### config.mk
export PLATFORM = asap7
export DESIGN_NAME = demux_stream_flat
export DESIGN_NICKNAME = d
export VERILOG_FILES = /design/src/rtl/demux_stream_if.sv /design/src/rtl/demux_stream.sv /design/src/flat_wrapper.sv
export SDC_FILE = /design/constraint.sdc
export NUM_CORES = 1
export LEC_CHECK = 0
export BUFFER_PORTS_ARGS = -buffer_cell BUFx2_ASAP7_75t_R
export CORE_MARGIN = 1
export CORE_UTILIZATION = 48
export CORNER = WC
export DETAILED_ROUTE_END_ITERATION = 12
export PLACE_DENSITY_LB_ADDON = 0.12
export RECOVER_POWER = 100
export SETUP_SLACK_MARGIN = 20.0
export SLEW_MARGIN = 5
export SYNTH_ARGS = -nofsm -noshare
export SYNTH_HDL_FRONTEND = slang
export SYNTH_SLANG_ARGS = --single-unit
### constraint.sdc
# times in ps, capacitances in fF
create_clock -name clock -period 510 [get_ports clock]
set_input_delay 76.5 -clock clock [delete_from_list [all_inputs] [get_ports clock]]
set_output_delay 76.5 -clock clock [all_outputs]
set_load 1 [all_outputs]
### src/rtl/demux_stream_if.sv
// Handshake bundle for demux_stream: one upstream port fanned out to NUM_OUT channels.
// The counter read port exists only when DEMUX_STREAM_COUNT_EN is defined.
interface demux_stream_if #(
  parameter int DATA_W  = 8,
  parameter int NUM_OUT = 8,
  parameter int SEL_W   = 3
);
  logic               in_valid;
  logic               in_ready;
  logic [SEL_W-1:0]   in_sel;
  logic [DATA_W-1:0]  in_data;
  logic [NUM_OUT-1:0] out_valid;
  logic [NUM_OUT-1:0] out_ready;
  logic [DATA_W-1:0]  out_data;
  logic               drop_err;
`ifdef DEMUX_STREAM_COUNT_EN
  logic [SEL_W-1:0]   cnt_sel;
  logic [15:0]        cnt_value;

  modport slave (
    input  in_valid, in_sel, in_data, out_ready, cnt_sel,
    output in_ready, out_valid, out_data, drop_err, cnt_value
  );

  modport master (
    output in_valid, in_sel, in_data, out_ready, cnt_sel,
    input  in_ready, out_valid, out_data, drop_err, cnt_value
  );
`else
  modport slave (
    input  in_valid, in_sel, in_data, out_ready,
    output in_ready, out_valid, out_data, drop_err
  );

  modport master (
    output in_valid, in_sel, in_data, out_ready,
    input  in_ready, out_valid, out_data, drop_err
  );
`endif
endinterface

### src/rtl/demux_stream.sv
// Single-stage stream demultiplexer: routes each word to the channel named by in_sel.
// Define DEMUX_STREAM_COUNT_EN to add saturating per-channel drain counters with a read port.
module demux_stream #(
  parameter int DATA_W  = 8,
  parameter int NUM_OUT = 8,
  parameter int SEL_W   = 3
) (
  input logic           clock,
  input logic           reset,
  demux_stream_if.slave bus
);

  localparam logic [31:0] NUM_OUT_U = 32'(NUM_OUT);

  logic               hold_valid_q, hold_valid_d;
  logic [SEL_W-1:0]   hold_sel_q, hold_sel_d;
  logic [DATA_W-1:0]  hold_data_q, hold_data_d;
  logic               drop_err_q, drop_err_d;
  logic               drain;
  logic               accept;
  logic               in_ready;
  logic [NUM_OUT-1:0] out_valid;

  // Only the ready of the currently addressed channel matters; an empty stage always accepts.
  always_comb begin
    drain        = hold_valid_q && bus.out_ready[hold_sel_q];
    in_ready     = !hold_valid_q || drain;
    accept       = bus.in_valid && in_ready;
    hold_valid_d = hold_valid_q;
    hold_sel_d   = hold_sel_q;
    hold_data_d  = hold_data_q;
    drop_err_d   = 1'b0;
    if (drain) begin
      hold_valid_d = 1'b0;
    end
    if (accept) begin
      if (32'(bus.in_sel) < NUM_OUT_U) begin
        hold_valid_d = 1'b1;
        hold_sel_d   = bus.in_sel;
        hold_data_d  = bus.in_data;
      end else begin
        drop_err_d   = 1'b1;
      end
    end
  end

  always_comb begin
    out_valid = '0;
    for (int k = 0; k < NUM_OUT; k++) begin
      out_valid[k] = hold_valid_q && (32'(hold_sel_q) == 32'(k));
    end
  end

  always_ff @(posedge clock) begin
    if (reset) begin
      hold_valid_q <= 1'b0;
      hold_sel_q   <= '0;
      hold_data_q  <= '0;
      drop_err_q   <= 1'b0;
    end else begin
      hold_valid_q <= hold_valid_d;
      hold_sel_q   <= hold_sel_d;
      hold_data_q  <= hold_data_d;
      drop_err_q   <= drop_err_d;
    end
  end

  assign bus.in_ready  = in_ready;
  assign bus.out_valid = out_valid;
  assign bus.out_data  = hold_data_q;
  assign bus.drop_err  = drop_err_q;

`ifdef DEMUX_STREAM_COUNT_EN
  logic [15:0] cnt_q [NUM_OUT];
  logic [15:0] cnt_d [NUM_OUT];
  logic [15:0] cnt_value_q, cnt_value_d;

  // Counters saturate rather than wrap so a long-running channel never reads as idle.
  always_comb begin
    for (int k = 0; k < NUM_OUT; k++) begin
      cnt_d[k] = cnt_q[k];
      if (drain && (32'(hold_sel_q) == 32'(k)) && (cnt_q[k] != 16'hFFFF)) begin
        cnt_d[k] = cnt_q[k] + 16'd1;
      end
    end
    cnt_value_d = '0;
    if (32'(bus.cnt_sel) < NUM_OUT_U) begin
      cnt_value_d = cnt_q[bus.cnt_sel];
    end
  end

  always_ff @(posedge clock) begin
    if (reset) begin
      for (int k = 0; k < NUM_OUT; k++) begin
        cnt_q[k] <= '0;
      end
      cnt_value_q <= '0;
    end else begin
      for (int k = 0; k < NUM_OUT; k++) begin
        cnt_q[k] <= cnt_d[k];
      end
      cnt_value_q <= cnt_value_d;
    end
  end

  assign bus.cnt_value = cnt_value_q;
`endif

endmodule

### src/flat_wrapper.sv
// flat-port wrapper written by rule: the top's interface ports become plain ports
module demux_stream_flat 
#(
  parameter int DATA_W  = 8,
  parameter int NUM_OUT = 8,
  parameter int SEL_W   = 3
)
  (clock, reset, bus_in_valid, bus_in_sel, bus_in_data, bus_out_ready, bus_in_ready, bus_out_valid, bus_out_data, bus_drop_err);
  demux_stream_if #(.DATA_W(DATA_W), .NUM_OUT(NUM_OUT), .SEL_W(SEL_W)) bus_i ();
  input logic clock;
  input logic reset;
  input wire logic [$bits(bus_i.in_valid)-1:0] bus_in_valid;
  input wire logic [$bits(bus_i.in_sel)-1:0] bus_in_sel;
  input wire logic [$bits(bus_i.in_data)-1:0] bus_in_data;
  input wire logic [$bits(bus_i.out_ready)-1:0] bus_out_ready;
  output wire logic [$bits(bus_i.in_ready)-1:0] bus_in_ready;
  output wire logic [$bits(bus_i.out_valid)-1:0] bus_out_valid;
  output wire logic [$bits(bus_i.out_data)-1:0] bus_out_data;
  output wire logic [$bits(bus_i.drop_err)-1:0] bus_drop_err;
  assign bus_i.in_valid = bus_in_valid;
  assign bus_i.in_sel = bus_in_sel;
  assign bus_i.in_data = bus_in_data;
  assign bus_i.out_ready = bus_out_ready;
  assign bus_in_ready = bus_i.in_ready;
  assign bus_out_valid = bus_i.out_valid;
  assign bus_out_data = bus_i.out_data;
  assign bus_drop_err = bus_i.drop_err;
  demux_stream #(.DATA_W(DATA_W), .NUM_OUT(NUM_OUT), .SEL_W(SEL_W)) u_core (.clock(clock), .reset(reset), .bus(bus_i));
endmodule
==> results of run 1 <==
critical path, delay by kind of cell (launching register included):
family,cells,cell delay (ps)
compound gates,1,53
buf+inv,1,25
simple gates,3,175
flops,1,108
metrics by stage:
stage	TNS (ps)	hold WS (ps)	area (sq um)
global placement	0	85.5	14.3
CTS	0	59.7	15.1
floorplan	0	69.5	11.5
detailed placement	0	85.4	14.3
finish	0	61.2	15.1
global route	-0.299	59.6	15.1
routing by layer:
metal / track usage [%] / part of all wire [%]
M7: 0 / 0
M6: 0 / 0
M5: 5.34 / 10
M4: 3.17 / 10
M3: 10.5 / 43
M2: 12.9 / 35
power by group:
part | total, mW | internal [mW] | switching (mW)
Combinational | 0.0173 | 0.00938 | 0.00781
Clock | 0.0150 | 0.00747 | 0.00750
Sequential | 0.0264 | 0.0245 | 0.00186
repair_timing:
action | 4_1_cts | 5_1_grt
pin swaps | 5 | 4
setup buffers | 6 | 0
endpoints found under the hold margin | 0 | 0
endpoints found under the setup margin | 1 | 5
gates resized for setup | 2 | 0
worst min-delay path by stage:
stage	start	endpoint	slack [ps]	depth (start not counted)
final	reset	u_core.hold_valid_q	61	2
after CTS	reset	u_core.hold_valid_q	60	2
after global routing	reset	u_core.hold_valid_q	60	2
after floorplan	reset	u_core.bus.out_data[7]	70	1
after detailed placement	u_core.bus.out_data[4]	u_core.bus.out_data[4]	85	1
after global placement	u_core.bus.out_data[2]	u_core.bus.out_data[2]	85	1
sequential cells by signal, summed over array words and instances (netlist names):
signal               count
u_core.hold_sel_q        3
u_core.bus.out_data      8
u_core.hold_valid_q      1
cells in the mapped netlist (all sizes together):
master	number	share of area, %
AND4	11	11
OR2	2	1.5
TIELO	1	0.38
BUF	8	10
DFFHQN	12	30
AND3	9	6.9
NAND3	1	2.5
OA211	2	2.0
AOI21	1	1.0
INV	24	9.1
AOI211	11	17
OR5	2	2.3
AND2	5	4.3
NOR2	2	1.5
final cells by class:
class	count	area (sq um)
clock buffer	4	0.335
fill	143	7.16
inverter	24	1.05
multi-input combinational	46	5.73
sequential	12	3.50
tap	34	0.991
tie	1	0.0437
timing repair buffer	47	3.50
cell families after synthesis:
family	after synthesis
other	1
flip-flops	12
AND/OR/NAND/NOR	32
buffers and inverters	32
AO/OA/AOI/OAI	14
==> flow_metrics.tcl, run 1 <==
set metrics [dict create \
    fmax_ghz 2.00 \
    die_x_um 6.89 \
    rsz0062_at_grt "yes" \
    drc 0 \
    yosys.area_share.simple_pct 30.1 \
    grt_overflow 0 \
    port-buffer-count 38 \
    finalCritPeriodShare_pct 97.8 \
    syn_avg_cell_area_sq_um 0.126 \
    insertedDiodeCount 0 \
    io_pins 40 \
    die_height_um 6.89 \
    crit_fanout 6 \
    power_density_nw_per_um2 3880 \
    die_area_sq_um 47.5 \
    layout.cells.most_common "BUFx2" \
    nNetsFinal 157 \
    cp_slowest_cell "DFFHQNx1" \
    ir_worst_vdd_mv 1.46 \
    relSlewSlack_pct 67.8 \
    synthCells 91 \
    synth-compound-area-share_pct 19.8 \
    outcome "complete, no violations" \
    clockBufferDepth 2 \
    final.setup.worst_slack_ps 11.2 \
    min_period_ps 499 \
    first_pass_iters 2 \
    wirelength_m2_um 81 \
    critPathLaunchType "flip-flop" \
    path_clk_slew_ps 37 \
    finalHoldViolations 0 \
    synth_xor_area_share_pct 0 \
    timing.final.max_slew_violations 0 \
    finalPower_mw 0.0587 \
    dp_cells 158 \
    crit_end "bus_in_ready" \
    synth_comb_area_leader "simple AND/OR/NAND/NOR gates" \
    drive_gt1_share_pct 54.5 \
    yosys_warnings 1 \
    grt_pass1_wl_um 389 \
    holdBufCountCts 0 \
    htree_levels 1 \
    final_cell_mix "BUFx2 (49), INVx1 (24), DFFHQNx1 (12)" \
    netlist_area_sq_um 11.5 \
    hpwl_um 179 \
    seq_area_frac_synth_pct 30.5 \
    wl_m4_um 23 \
    setup_viol 0 \
    cts-buffers-inserted 3 \
    ys_ff_latch 12 \
    drt_iter0_drc 6 \
    finish.utilization_pct 67.9 \
    cts-root-buf "BUFx2" \
    required_ps 434 \
    crit_path_start "u_core.hold_sel_q[1]" \
    crit_chain "OR2x2 > OA211x2 > OR5x2 > AND2x4 > BUFx6f" \
    cts_tree "done" \
    start_util_pct 51.4 \
    cpPeakStageDelay_ps 108 \
    ys_types 19 \
    vias 942 \
    hold_path_class "input port to flip-flop" \
    area_delta_synth_final_pct 32.0 \
    path_class "flip-flop to output port" \
    p_leak_nw 177 \
    grt_max_degree 14 \
    wl_m3_um 100 \
    max-cap-violations 0 \
    clk_latency_ps 61 \
    synth-adder-area-share_pct 0 \
    reg2reg_from "u_core.hold_sel_q[1]" \
    gp_congestion 0.501 \
    reg2reg_slack_ps 33 \
    row_count 17 \
    avgViaCountPerCell 5.61 \
    totalWireLength_um 230 \
    synth_nets 113 \
    cts_sinks 12 \
    pre_cts_slack_ps 52.4 \
    skew_ps 4.05 \
    grt_use_total_pct 6.37 \
    finalNonFillerCells 168 \
    tightest_slew_ps 103 \
    ant_nets 0 \
    grt_pass1_vias 934 \
    core_sq_um 22.3 \
    r2r-end "u_core.bus.out_data[0]" \
    arrival_ps 422 \
    r2r_cells 7 \
    drt-wirelength-per-cell_um 1.37 \
    end_kind "output port" \
]
(Power assumes the default switching activity.)
==> run 2, diff against run 1 <==
--- a/config.mk
+++ b/config.mk
@@ -8,6 +8,7 @@
 export BUFFER_PORTS_ARGS = -buffer_cell BUFx2_ASAP7_75t_R
 export CORE_MARGIN = 1
-export CORE_UTILIZATION = 48
+export CORE_UTILIZATION = 49
 export CORNER = WC
+export CTS_BUF_LIST = BUFx2_ASAP7_75t_R BUFx4_ASAP7_75t_R BUFx8_ASAP7_75t_R
 export DETAILED_ROUTE_END_ITERATION = 12
 export PLACE_DENSITY_LB_ADDON = 0.12
--- a/constraint.sdc
+++ b/constraint.sdc
@@ -3,3 +3,3 @@
 set_input_delay 76.5 -clock clock [delete_from_list [all_inputs] [get_ports clock]]
 set_output_delay 76.5 -clock clock [all_outputs]
-set_load 1 [all_outputs]
+set_load 2 [all_outputs]
==> run 2 against run 1 <==
Worst setup slack improved by 1.0 ps. Clock skew fell by 0.33 ps. Sequential power hardly changed. Clock power is 15% higher. Cell count is the same. Non-clock buffer count unchanged. Critical path type unchanged. Critical endpoint unchanged. Largest power group unchanged. Highest routed layer unchanged.
==> flow_metrics.tcl, run 2 (same netlist as run 1, synthesis figures left out) <==
set metrics [dict create \
    cts_tree "done" \
    fillers 148 \
    p_leak_nw 177 \
    nNetsFinal 157 \
    core_sq_um 22.1 \
    ant_nets 0 \
    hold_path_class "input port to flip-flop" \
    port-buffer-count 38 \
    clockBufferDepth 2 \
    max-cap-violations 0 \
    drc 0 \
    largest_reg_flops 8 \
    grt_max_degree 14 \
    setup_tns_ps 0 \
    tightest_slew_ps 102 \
    vias 954 \
    setup_viol 0 \
    grt_pass1_vias 973 \
    grt_use_total_pct 6.77 \
    finalCritPeriodShare_pct 97.6 \
    pre_cts_slack_ps 48.2 \
    drt-wirelength-per-cell_um 1.40 \
    end_kind "output port" \
    relSlewSlack_pct 68.1 \
    arrival_ps 421 \
    cts_sinks 12 \
    hold_path_depth 2 \
    htree_levels 1 \
    cts-buffers-inserted 3 \
    power_density_nw_per_um2 4070 \
    gp_congestion 0.485 \
    hpwl_um 183 \
    seqCellArea_sq_um 3.50 \
    critPathLaunchType "flip-flop" \
    min_period_ps 498 \
    grt_busiest_layer "M2" \
    use_m4_pct 3.05 \
    clk_latency_ps 60 \
    path_clk_slew_ps 35 \
    globalRoutem2Util_pct 14.2 \
    grt_overflow 0 \
    cp_slowest_cell "DFFHQNx1" \
    avgViaCountPerCell 5.68 \
    outcome "complete, no violations" \
    first_pass_iters 2 \
    drt_iter0_drc 16 \
    holdBufCountCts 0 \
    crit_chain "OR2x2 > OA211x2 > OR5x2 > AND2x2 > BUFx6f" \
    io_pins 40 \
    path_class "flip-flop to output port" \
    cts-root-buf "BUFx2" \
    rsz0062_at_grt "yes" \
    layout.cells.most_common "BUFx2" \
    multi_input_area_sq_um 5.67 \
    cpPeakStageDelay_ps 107 \
    ir_worst_vdd_mv 1.86 \
    skew_ps 3.71 \
    r2r_cells 7 \
    totalWireLength_um 235 \
    grt_util_m3_pct 12.1 \
    required_ps 434 \
    die_x_um 6.84 \
    area_delta_synth_final_pct 32.0 \
    finalHoldViolations 0 \
    hold_ws_ps 59.6 \
    insertedDiodeCount 0 \
    drive_gt1_share_pct 54.5 \
    crit_fanout 6 \
    die_height_um 6.84 \
    die_area_sq_um 46.8 \
    fmax_ghz 2.01 \
    timing.final.max_slew_violations 0 \
    final.setup.worst_slack_ps 12.3 \
    row_count 17 \
    final_cell_mix "BUFx2 (49), INVx1 (24), DFFHQNx1 (12)" \
    grt_pass1_wl_um 390 \
    start_util_pct 52.0 \
]
run 2: cell count changes in the layout (fill, tap and decap cells not counted):
cell | before | now
AND2x2 | 4 | 5
AND2x4 | 1 | 0
BUFx4f | 1 | 0
BUFx8 | 0 | 1
run 2: repair_timing:
action | 4_1_cts | 5_1_grt
setup endpoints to repair | 1 | 1
pin swaps | 4 | 5
resized for setup | 3 | 0
setup buffers | 4 | 2
run 2: worst max-delay path, delay by kind of cell (launching register included):
family          cells  cell delay, ps
compound gates      1              53
flops               1             107
buf+inv             1              27
simple gates        3             174
run 2: worst paths after layout:
| check | slack, ps | end | from |
|---|---|---|---|
| max | 12 | bus_in_ready | u_core.hold_sel_q[1] |
| min | 60 | u_core.hold_valid_q | reset |
| max reg2reg | 41 | u_core.bus.out_data[4] | u_core.hold_sel_q[1] |
| min reg2reg | 85 | u_core.bus.out_data[1] | u_core.bus.out_data[1] |
run 2: metrics by stage:
stage | instances | total power [mW] | instance area, sq um | utilization (%)
floorplan | 91 | 0.0408 | 11.5 | -
global placement | 158 | 0.0441 | 14.3 | 64.8
detailed placement | 158 | 0.0442 | 14.3 | 64.8
CTS | 166 | 0.0618 | 15.1 | 68.3
global route | 168 | 0.0636 | 15.1 | 68.7
finish | 168 | 0.0616 | 15.1 | 68.7
run 2: layer usage:
metal | routed length, um | up-vias | part of all wire [%]
M1 | - | 388 | -
M2 | 83 | 477 | 35
M3 | 107 | 61 | 46
M4 | 24 | 28 | 10
M5 | 20 | 0 | 8.5
M6 | 0 | 0 | 0
M7 | 0 | - | 0
run 2: power by group:
part           switching [mW]  internal (mW)
clock network         0.00732        0.00983
logic                 0.00867        0.00926
registers             0.00186         0.0245
run 2: final cells by class:
| type | count | share of cell area [%] |
|---|---|---|
| timing repair buffer | 47 | 23.1 |
| tap | 34 | 6.54 |
| sequential | 12 | 23.1 |
| inverter | 24 | 6.93 |
| clock buffer | 4 | 2.60 |
| tie | 1 | 0.289 |
| multi-input combinational | 46 | 37.4 |
==> run 3, diff against run 2 <==
Settings changed: CORE_UTILIZATION 49 to 40.
==> run 3 against run 2 <==
The run now ends with setup timing unresolved. Global-route usage is 0.59 points lower. Maximum frequency down 6.3%. Worst setup slack worse by 34 ps. Combinational power hardly changed. Sequential power about the same. Clock skew is essentially flat. Register-to-register slack worse by 39 ps. Design area about the same.
==> flow_metrics.tcl, run 3 (same netlist as run 1, synthesis figures left out) <==
set metrics [dict create \
    timing.final.max_slew_violations 0 \
    power_density_nw_per_um2 3710 \
    ir_worst_vdd_mv 1.56 \
    cts-root-buf "BUFx2" \
    pre_cts_slack_ps 34.8 \
    finalNonFillerCells 171 \
    finalHoldViolations 0 \
    core_sq_um 27.1 \
    tightest_slew_ps 100 \
    hold_end "u_core.hold_valid_q" \
    grt_use_total_pct 6.18 \
    reg2reg_from "u_core.hold_sel_q[1]" \
    crit_chain "BUFx3 > OR2x2 > OA211x2 > OR5x2 > AND2x4 > BUFx6f" \
    cpPeakStageDelay_ps 108 \
    die_area_sq_um 54.1 \
    skew_ps 3.75 \
    gp_congestion 0.494 \
    drt-wirelength-per-cell_um 1.47 \
    grt_max_degree 14 \
    htree_levels 1 \
    layout.cells.most_common "BUFx2" \
    drc 0 \
    insertedDiodeCount 0 \
    path_clk_slew_ps 33 \
    clockBufferDepth 2 \
    r2r_cells 8 \
    p_leak_nw 175 \
    die_x_um 7.36 \
    die_height_um 7.36 \
    crit_buf_inv 2 \
    fmax_ghz 1.88 \
    crit_family "simple AND/OR/NAND/NOR gates" \
    hold_path_depth 2 \
    area_delta_synth_final_pct 32.2 \
    cts-buffers-inserted 3 \
    port-buffer-count 38 \
    crit_fanout 6 \
    final_cell_mix "BUFx2 (48), INVx1 (24), DFFHQNx1 (12)" \
    ant_nets 0 \
    max-cap-violations 0 \
    grt_pass1_vias 986 \
    cts_sinks 12 \
    r2r-end "u_core.bus.out_data[2]" \
    row_count 19 \
    final.setup.worst_slack_ps -21.2 \
    end_kind "output port" \
    hold_path_class "input port to flip-flop" \
    finalPower_mw 0.0563 \
    cts_tree "done" \
    grt_pass1_wl_um 417 \
    min_from "reset" \
    drt_iter0_drc 9 \
    critPathLaunchType "flip-flop" \
    grt_overflow 0 \
    cp_slowest_cell "DFFHQNx1" \
    drive_gt1_share_pct 54.1 \
    failed_checks "setup timing" \
    start_util_pct 42.3 \
    arrival_ps 455 \
    rsz0062_at_grt "yes" \
    hpwl_um 196 \
    largest_reg_flops 8 \
    min_period_ps 531 \
    setup_viol 1 \
    vias 948 \
    finalCritPeriodShare_pct 104 \
    nNetsFinal 157 \
    totalWireLength_um 252 \
    dp_cells 163 \
    setup_tns_ps -21.2 \
    avgViaCountPerCell 5.54 \
    path_class "flip-flop to output port" \
    reg2reg_slack_ps 1 \
    io_pins 40 \
    first_pass_iters 2 \
    clk_latency_ps 59 \
    outcome "finished, violations left" \
    required_ps 434 \
    relSlewSlack_pct 68.6 \
]
[run 3: cell type report]
cell class	count	area [sq um]
inverters	24	1.05
tie cells	1	0.0437
flip-flops and latches	12	3.50
clock buffers	3	0.219
multi-input cells	46	5.73
fillers	172	12.0
repair buffers	47	3.51
well taps	38	1.11
[run 3: timing repair]
action                                  in CTS  in global routing
hold buffers                                 0                  0
endpoints found under the setup margin       1                 12
gates resized for setup                      3                  0
pin swaps                                    5                  2
setup buffers                                5                  0
[run 3: per-layer routing]
metal	up-vias	share of wire [%]	global-route usage, %	wire length (um)
M7	-	0	0	0
M6	0	0	0	0
M5	0	4.4	2.14	11
M4	18	13	3.78	34
M3	61	45	12.7	113
M2	482	36	11.5	91
M1	387	-	-	-
[run 3: worst max path at each step]
stage | end | cells after the start | from | slack (ps)
2_1_floorplan | bus_in_ready | 6 | u_core.hold_sel_q[1] | 54
4_1_cts | bus_in_ready | 6 | u_core.hold_sel_q[1] | -18
6_report | bus_in_ready | 6 | u_core.hold_sel_q[1] | -21
3_5_place_dp | bus_in_ready | 5 | u_core.hold_sel_q[1] | 35
3_3_place_gp | bus_in_ready | 5 | u_core.hold_sel_q[1] | 38
5_1_grt | bus_in_ready | 6 | u_core.hold_sel_q[1] | -32
[run 3: power by group]
part	total (mW)	switching (mW)	internal, mW
registers	0.0265	0.00188	0.0246
logic	0.0184	0.00878	0.00948
clock network	0.0114	0.00669	0.00472
total	0.0563	0.0174	0.0388
[run 3: through the flow]
step	hold slack, ps	util [%]	cell area (sq um)
after floorplan	69.5	-	11.5
after global placement	85.6	53.4	14.5
after detailed placement	86.1	53.4	14.5
after CTS	62.8	55.9	15.2
after global routing	63.5	55.9	15.2
final	62.9	55.9	15.2
